## src/rtl/serial_stream_addsub.sv

```systemverilog
// ============================================================================
//  Module   : serial_stream_addsub
//  Brief    : Digit-serial adder/subtractor, LSD first, one-cycle registered
//             outputs. Define SERIAL_STREAM_ADDSUB_OVF_EN to build the signed
//             overflow flag; otherwise ovf is tied low.
//  Revision : 1.0
// ============================================================================
`default_nettype none

module serial_stream_addsub #(
    parameter int DIGIT_W   = 1,
    parameter int FRAME_LEN = 8
) (
    input  logic               clk,
    input  logic               rst,
    input  logic               in_valid,
    input  logic               sof,
    input  logic               sub,
    input  logic [DIGIT_W-1:0] A,
    input  logic [DIGIT_W-1:0] B,
    output logic [DIGIT_W-1:0] Y,
    output logic               out_valid,
    output logic               out_last,
    output logic               carry_out,
    output logic               ovf
);

    localparam int                 c_CNT_W    = $clog2(FRAME_LEN);
    localparam logic [c_CNT_W-1:0] c_LAST_IDX = c_CNT_W'(FRAME_LEN - 1);

    typedef enum logic [0:0] {
        IDLE   = 1'b0,
        ACTIVE = 1'b1
    } state_t;

    state_t             r_state;
    logic [c_CNT_W-1:0] r_cnt;
    logic               r_carry;
    logic               r_mode;

    logic               w_first;
    logic [c_CNT_W-1:0] w_idx;
    logic               w_mode;
    logic               w_cin;
    logic               w_last;
    logic [DIGIT_W-1:0] w_b_eff;
    logic [DIGIT_W:0]   w_sum;

    // A first digit restarts the word: index 0, fresh mode, carry-in = sub.
    assign w_first = in_valid && ((r_state == IDLE) || sof);
    assign w_idx   = w_first ? '0  : r_cnt;
    assign w_mode  = w_first ? sub : r_mode;
    assign w_cin   = w_first ? sub : r_carry;
    assign w_last  = (w_idx == c_LAST_IDX);
    assign w_b_eff = w_mode ? ~B : B;
    assign w_sum   = {1'b0, A} + {1'b0, w_b_eff} + {{DIGIT_W{1'b0}}, w_cin};

    always_ff @(posedge clk) begin
        if (rst) begin
            r_state   <= IDLE;
            r_cnt     <= '0;
            r_carry   <= 1'b0;
            r_mode    <= 1'b0;
            Y         <= '0;
            out_valid <= 1'b0;
            out_last  <= 1'b0;
            carry_out <= 1'b0;
        end else begin
            out_valid <= in_valid;
            out_last  <= in_valid && w_last;
            if (in_valid) begin
                Y       <= w_sum[DIGIT_W-1:0];
                r_mode  <= w_mode;
                r_carry <= w_sum[DIGIT_W];
                if (w_last) begin
                    r_state   <= IDLE;
                    r_cnt     <= '0;
                    carry_out <= w_sum[DIGIT_W];
                end else begin
                    r_state <= ACTIVE;
                    r_cnt   <= w_idx + c_CNT_W'(1);
                end
            end
        end
    end

`ifdef SERIAL_STREAM_ADDSUB_OVF_EN
    // Carry into the MSB recovered from the sum bit: s = a ^ b ^ cin.
    logic w_msb_cin;
    assign w_msb_cin = w_sum[DIGIT_W-1] ^ A[DIGIT_W-1] ^ w_b_eff[DIGIT_W-1];

    always_ff @(posedge clk) begin
        if (rst) begin
            ovf <= 1'b0;
        end else if (in_valid && w_last) begin
            ovf <= w_msb_cin ^ w_sum[DIGIT_W];
        end
    end
`else
    assign ovf = 1'b0;
`endif

endmodule

`default_nettype wire

```

## config.mk

```make
export PLATFORM = asap7
export DESIGN_NAME = serial_stream_addsub
export DESIGN_NICKNAME = d
export VERILOG_FILES = /design/src/rtl/serial_stream_addsub.sv
export SDC_FILE = /design/constraint.sdc
export NUM_CORES = 1
export LEC_CHECK = 0
export BUFFER_PORTS_ARGS = -buffer_cell BUFx2_ASAP7_75t_R
export CAP_MARGIN = 20
export CORE_AREA = 1 1 5.1 5.3
export CORNER = BC
export DETAILED_ROUTE_END_ITERATION = 7
export DIE_AREA = 0 0 6.1 6.3
export HOLD_SLACK_MARGIN = 15.0
export PLACE_DENSITY = 0.67
export SYNTH_ARGS = -nofsm -noshare
export SYNTH_HDL_FRONTEND = slang
export SYNTH_SLANG_ARGS = --single-unit
```

## constraint.sdc

```tcl
# times in ps, capacitances in fF
create_clock -name clk -period 180 [get_ports clk]
set_input_delay 18 -clock clk [delete_from_list [all_inputs] [get_ports clk]]
set_output_delay 18 -clock clk [all_outputs]
set_load 3 [all_outputs]
```

==> results of run 1 <==
## path summary, 6_finish.rpt
path | slack (ps) | startpoint | endpoint | cells after the start
setup / recovery | -4 | r_state$_SDFFE_PP0P_ | Y$_SDFFE_PP0P_ | 7
hold / removal | 17 | sof | r_cnt[2]$_SDFFE_PP0P_ | 4
setup reg to reg | -4 | r_state$_SDFFE_PP0P_ | Y$_SDFFE_PP0P_ | 7
hold reg to reg | 46 | r_cnt[1]$_SDFFE_PP0P_ | r_cnt[1]$_SDFFE_PP0P_ | 1
## power groups by stage
stage	Sequential [mW]	Clock, mW	Combinational, mW
6_report	0.0903	0.0672	0.0351
5_1_grt	0.0904	0.0707	0.0369
4_1_cts	0.0904	0.0678	0.0354
3_5_place_dp	0.0931	0	0.0343
3_3_place_gp	0.0930	0	0.0342
2_1_floorplan	0.0933	0	0.0233
## layout make-up
class / count / area [um2] / area share [%]
repair buffers: 17 / 1.31 / 14.5
inverters: 11 / 0.496 / 5.48
multi-input cells: 29 / 3.06 / 33.9
well taps: 30 / 0.875 / 9.68
flip-flops and latches: 10 / 2.92 / 32.3
tie cells: 1 / 0.0437 / 0.484
clock buffers: 4 / 0.335 / 3.71
## sequential cells by signal (all words and copies together) (netlist names)
| signal | count |
|---|---|
| Y | 1 |
| carry_out | 1 |
| out_last | 1 |
| out_valid | 1 |
| r_carry | 1 |
| r_cnt | 3 |
| r_mode | 1 |
| r_state | 1 |
## layer usage
layer / track usage, % / routed length [um] / vias up / share of wire (%)
M1: - / - / 205 / -
M2: 8.38 / 40 / 230 / 38
M3: 5.86 / 42 / 29 / 40
M4: 2.87 / 17 / 6 / 16
M5: 2.07 / 4 / 0 / 3.8
M6: 0 / 0 / 0 / 0
M7: 0 / 0 / - / 0
## critical path, cell delays in order (launching register included)
cell      delay, ps
DFFHQNx1         38
OA21x2           22
NAND2x1          10
OA21x2           19
XNOR2x2          26
FAx1             32
NAND2x1          10
OA211x2          20
## stage by stage
step	cell area, um2	hold slack [ps]	TNS, ps
after floorplan	6.68	13.3	-18.7
after global placement	8.56	33.4	-9.13
after detailed placement	8.56	33.6	-9.37
after CTS	9.04	16.7	-4.89
after global routing	9.04	16.9	-11.2
final	9.04	17.2	-4.31
## cell usage after synthesis
cell	number
OAI21x1	1
OR2x2	1
FAx1	1
OR4x2	1
AO21x1	2
INVx2	1
DFFHQNx1	10
BUFx3	1
NAND2x1	5
AOI211x1	1
TIELOx1	1
BUFx2	1
OA211x2	5
OR3x1	4
AND2x2	1
XNOR2x2	1
INVx1	10
OR4x1	1
OA21x2	2
AND3x1	1
NOR2x1	2
## what timing repair did
item                                    CTS  global route
endpoints found under the hold margin     4             0
gates resized for setup                   0             0
hold buffers                              2             0
endpoints found under the setup margin    1             1
cloned                                    0             0
## cells by family (layout without fill, tap and decap cells)
group	Yosys count	after routing	synth area share (%)
buf+inv	13	32	9.83
compound gates	11	11	18.8
xor+xnor	1	1	2.40
fa+ha+maj	1	1	3.06
other cells	1	1	0.655
flops	10	10	43.7
simple gates	16	16	21.6
==> impl_results.md, run 1 <==
* Post-detail-place hpwl at ~83 um
* Die width at between 6 and 7 um
* Reg clk slew, reported paths at 16 ps
* DRT Pass-1 Iters at 4
* Critical Path End Type: flop
* Net switching power at 50.6 uW
* Skew final at 1.73 ps
* Status: finished with violations
* Post-Syn Area at about 6.7 um2
* PortBufs at 10
* Mapped Cells at 53
* Comb power frac at a little under a fifth
* Commonest cells after routing, fill and taps aside: BUFx2 (15), DFFHQNx1 (10), INVx1 (10)
* Startpoint types: flop
* Sw Ratio at 26.3%
* Arr. time, crit path at 208 ps
* Clk buf depth at 2
* Syn_area_per_cell at 0.126 um2
* Seq/Total Area, Yosys at 43.7%
* Post-CTS setup buffers at 0
* Dominant cells by area after synthesis: DFFHQNx1 (44%), OA211x2 (8.7%), INVx1 (6.6%)
* Residual DRC at 0
* Routability Congestion at 0.459
* Setup violators final at 1
* Dominant cell type by area after synthesis: DFFHQNx1
* Vias in the first global route at between 400 and 500
* Leakage at 5.09 nW
* Library cells used by synthesis at 21
* Vias/cell at 4.61
* Post-synthesis sequential element count at 10
* Cells after DPL at 96
* First-pass GRT wire length at 178 um
* Root buf cell: BUFx2
* Peak supply drop at between 0.004 and 0.005 V
* Initial Util at 40.7%
* Clock share of power at 34.9%
* Height of the die at 6.30 um
* Min Tclk post-route at 184 ps
* Total power at 193 uW
* Final WS setup at -4.31 ps
* Power Dens Cells at about 21,000 nW/um2
* Synth warnings at 1
* F_max at ~5400 MHz
* H-tree depth at 1
* Vias post-DR at 470
* Final Max Slew Viols at 0
* Non-Filler Instances at 102
* Latest clock arrival within the worst-skew pair at 30 ps
* Routed len/inst at 1.02 um
* Max cap viols at 0
* IO Pins at 12
* Failing checks: negative setup slack
* All-Layer GR Usage at 3.80%
* Total Wirelength at ~100 um
* Fin crit share at 102%
* Int Pwr at 142 uW
* Share of cells above drive strength 1 at between 40% and 50%
* Slew margin rel. at 90.3%
* Syn nets at 61
* Tightest Pin Transition at 31.2 ps
* DRT antenna net count at 0
* CTS tree: built
* Layout Utilization at 55.1%
* Critical Path RT at 204 ps
* Final hold vios at 0
* CTS sink cnt at 10
* CP Class: reg -> reg
* # fillers at 97
* Layout area overhead at 35.4%
* Crit-path max FO at 3
* Grt total ovfl at 0
* Sequential power share at 46.9%
* HP Class: in -> reg
* CTS buffer count at 3
* Fin nets at 81
* Site Rows at 15
* Pre-CTS setup slack at -9.37 ps
* Die Area at 38.4 um2
* Synth top area share at 43.7%
* 1st-iter DRT viols at 1
* Largest net degree at the start of global routing at 9
* Diode count at 0
* RSZ-0062 raised after global routing: yes
* Core Footprint at 16.4 um2
* Most common cell after layout, fill and taps aside: BUFx2
No activity file was read; power rests on OpenSTA's default activity.
==> inputs of run 2 (changes only) <==
CTS_BUF_LIST = BUFx8_ASAP7_75t_R BUFx16f_ASAP7_75t_R   (was unset)
==> run 2 against run 1 <==
The run still ends with negative setup slack unresolved. Clock skew fell by 1.1 ps. Die area unchanged. Wire length increased by 4.8%. Combinational power barely moved. Flip-flop and latch count unchanged. Sequential share of layout area down 1.3 points.
==> impl_results.md, run 2 (synthesis results as in run 1) <==
* All-Layer GR Usage at 3.95% (+0.15 points)
* Routability Congestion at 0.459 (unchanged)
* Post-CTS setup buffers at 0 (unchanged)
* Total Wirelength at 109 um (+4.8%)
* Clk buf depth at 2 (unchanged)
* Cells after DPL at 96 (unchanged)
* Critical Path End Type: flop
* CTS tree: built
* Worst Reg2Reg Path Length in Cells at 7 (unchanged)
* Latest clock arrival within the worst-skew pair at 32 ps (+2 ps)
* CP Class: reg -> reg
* Power Dens Cells at 27,700 nW/um2 (+30%)
* Setup violators final at 1 (unchanged)
* Share of cells above drive strength 1 at 45.8% (unchanged)
* Reg clk slew, reported paths at 9 ps (-7 ps)
* RR Startpoint: r_state$_SDFFE_PP0P_
* # fillers at 95 (-2.1%)
* H-tree depth at 1 (unchanged)
* HP Class: in -> reg
* Reg2Reg Setup Slack at -5 ps (about the same)
* Routed len/inst at 1.07 um (+4.8%)
* Crit-path max FO at 3 (unchanged)
* Residual DRC at 0 (unchanged)
* Fin nets at 81 (unchanged)
* Post-detail-place hpwl at 83 um (unchanged)
* Status: finished with violations
* Vias/cell at 4.77 (+3.6%)
* Grt total ovfl at 0 (unchanged)
* Initial Util at 40.7% (unchanged)
* Cell depth of the worst setup path at 7 (unchanged)
* Hold worst-path end: r_cnt[2]$_SDFFE_PP0P_
* First-pass GRT wire length at 185 um (+3.9%)
* Slowest CP cell: DFFHQNx1
* Critical Path RT at 204 ps (about the same)
* Final hold vios at 0 (unchanged)
* CTS buffer count at 3 (unchanged)
* Peak supply drop at 0.00648 V (+37%)
* Max cap viols at 0 (unchanged)
* F_max at 5410 MHz (-0.34%)
* CP max stage delay at 36 ps (-2 ps)
* PortBufs at 10 (unchanged)
* Most common cell after layout, fill and taps aside: BUFx2
* Hold Path Stages at 4 (unchanged)
* Arr. time, crit path at 209 ps (about the same)
* DRT antenna net count at 0 (unchanged)
* Slew margin rel. at 90.3% (about the same)
* Tightest Pin Transition at 31.2 ps (-0.000793 ps)
* 1st-iter DRT viols at 0 (-1)
* Vias in the first global route at 448 (+4.9%)
* Die Area at 38.4 um2 (unchanged)
* Reg2Reg Capture Point: Y$_SDFFE_PP0P_
* Hold_sp: sof
* Site Rows at 15 (unchanged)
* Crit path buf inv count at 0 (unchanged)
* Vias post-DR at 487 (+3.6%)
* Failing checks: negative setup slack
* Final Max Slew Viols at 0 (unchanged)
* Skew final at 0.673 ps (-1.05 ps)
* CTS sink cnt at 10 (unchanged)
* Height of the die at 6.30 um (unchanged)
* Die width at 6.10 um (unchanged)
* Diode count at 0 (unchanged)
* IO Pins at 12 (unchanged)
* Non-Filler Instances at 102 (unchanged)
* Commonest cells after routing, fill and taps aside: BUFx2 (12), DFFHQNx1 (10), INVx1 (10)
* Max reg flops at 3 (unchanged)
* Fin crit share at 103% (+0.35 points)
* Leakage at 5.48 nW (+7.7%)
* Root buf cell: BUFx8
* Layout area overhead at 40.8%
* CP delay by family, top: compound AO/OA/AOI/OAI gates
* Largest Register: r_cnt
* Startpoint types: flop
* Core Footprint at 16.4 um2 (unchanged)
* DRT Pass-1 Iters at 1 (-3)
* Final WS setup at -4.94 ps (-0.629 ps)
* Largest net degree at the start of global routing at 9 (unchanged)
* RSZ-0062 raised after global routing: yes
* Pre-CTS setup slack at -9.37 ps (unchanged)
* Min Tclk post-route at 185 ps (+0.629 ps)
* Crit-path cells: OA21x2 -> NAND2x1 -> OA21x2 -> XNOR2x2 -> FAx1 -> NAND2x1 -> OA211x2
run 2: through the flow:
stage | utilization (%) | TNS [ps] | cell area, um2 | hold slack (ps) | power, mW
after detailed placement | 52.2 | -9.37 | 8.56 | 33.6 | 0.127
after global routing | 57.3 | -11.3 | 9.40 | 17.0 | 0.266
after CTS | 57.3 | -5.30 | 9.40 | 16.0 | 0.261
after floorplan | - | -18.7 | 6.68 | 13.3 | 0.117
after global placement | 52.2 | -9.13 | 8.56 | 33.4 | 0.127
final | 57.3 | -4.94 | 9.40 | 16.1 | 0.260
run 2: cell type report:
type,count,area (um2),area share (%)
Sequential cell,10,2.92,31.0
Clock buffer,4,0.700,7.44
Tap cell,30,0.875,9.30
Multi-Input combinational cell,29,3.06,32.6
Inverter,11,0.496,5.27
Tie cell,1,0.0437,0.465
Timing Repair Buffer,17,1.31,14.0
run 2: timing repair:
item                       4_1_cts  5_1_grt
pin swaps                        0        0
hold endpoints to repair         4        0
cloned                           0        0
setup endpoints to repair        1        1
gates resized for setup          0        0
hold buffers                     2        0
run 2: how the worst max path moves through the flow:
| stage | from | to | slack [ps] |
|---|---|---|---|
| 4_1_cts | r_state$_SDFFE_PP0P_ | Y$_SDFFE_PP0P_ | -5 |
| 6_report | r_state$_SDFFE_PP0P_ | Y$_SDFFE_PP0P_ | -5 |
| 3_3_place_gp | r_state$_SDFFE_PP0P_ | Y$_SDFFE_PP0P_ | -9 |
| 3_5_place_dp | r_state$_SDFFE_PP0P_ | Y$_SDFFE_PP0P_ | -9 |
| 2_1_floorplan | r_state$_SDFFE_PP0P_ | Y$_SDFFE_PP0P_ | -19 |
| 5_1_grt | r_state$_SDFFE_PP0P_ | Y$_SDFFE_PP0P_ | -11 |
run 2: where the power goes:
part | internal [mW] | switching [mW]
registers | 0.0889 | 0.00227
clock network | 0.0999 | 0.0339
logic | 0.0183 | 0.0169
run 2: per-layer routing:
layer | wire length (um) | share of wire (%) | GRT usage, % | vias to the layer above
M7 | 0 | 0 | 0 | -
M6 | 0 | 0 | 0 | 0
M1 | - | - | - | 205
M2 | 43 | 39 | 8.48 | 243
M4 | 17 | 16 | 2.87 | 8
M3 | 43 | 39 | 6.18 | 31
M5 | 4 | 3.7 | 2.39 | 0
run 2: tightest hold or removal path, stage by stage:
cell and delay (ps):
BUFx2 12, OR3x1 12, AO21x1 11, NAND2x1 6
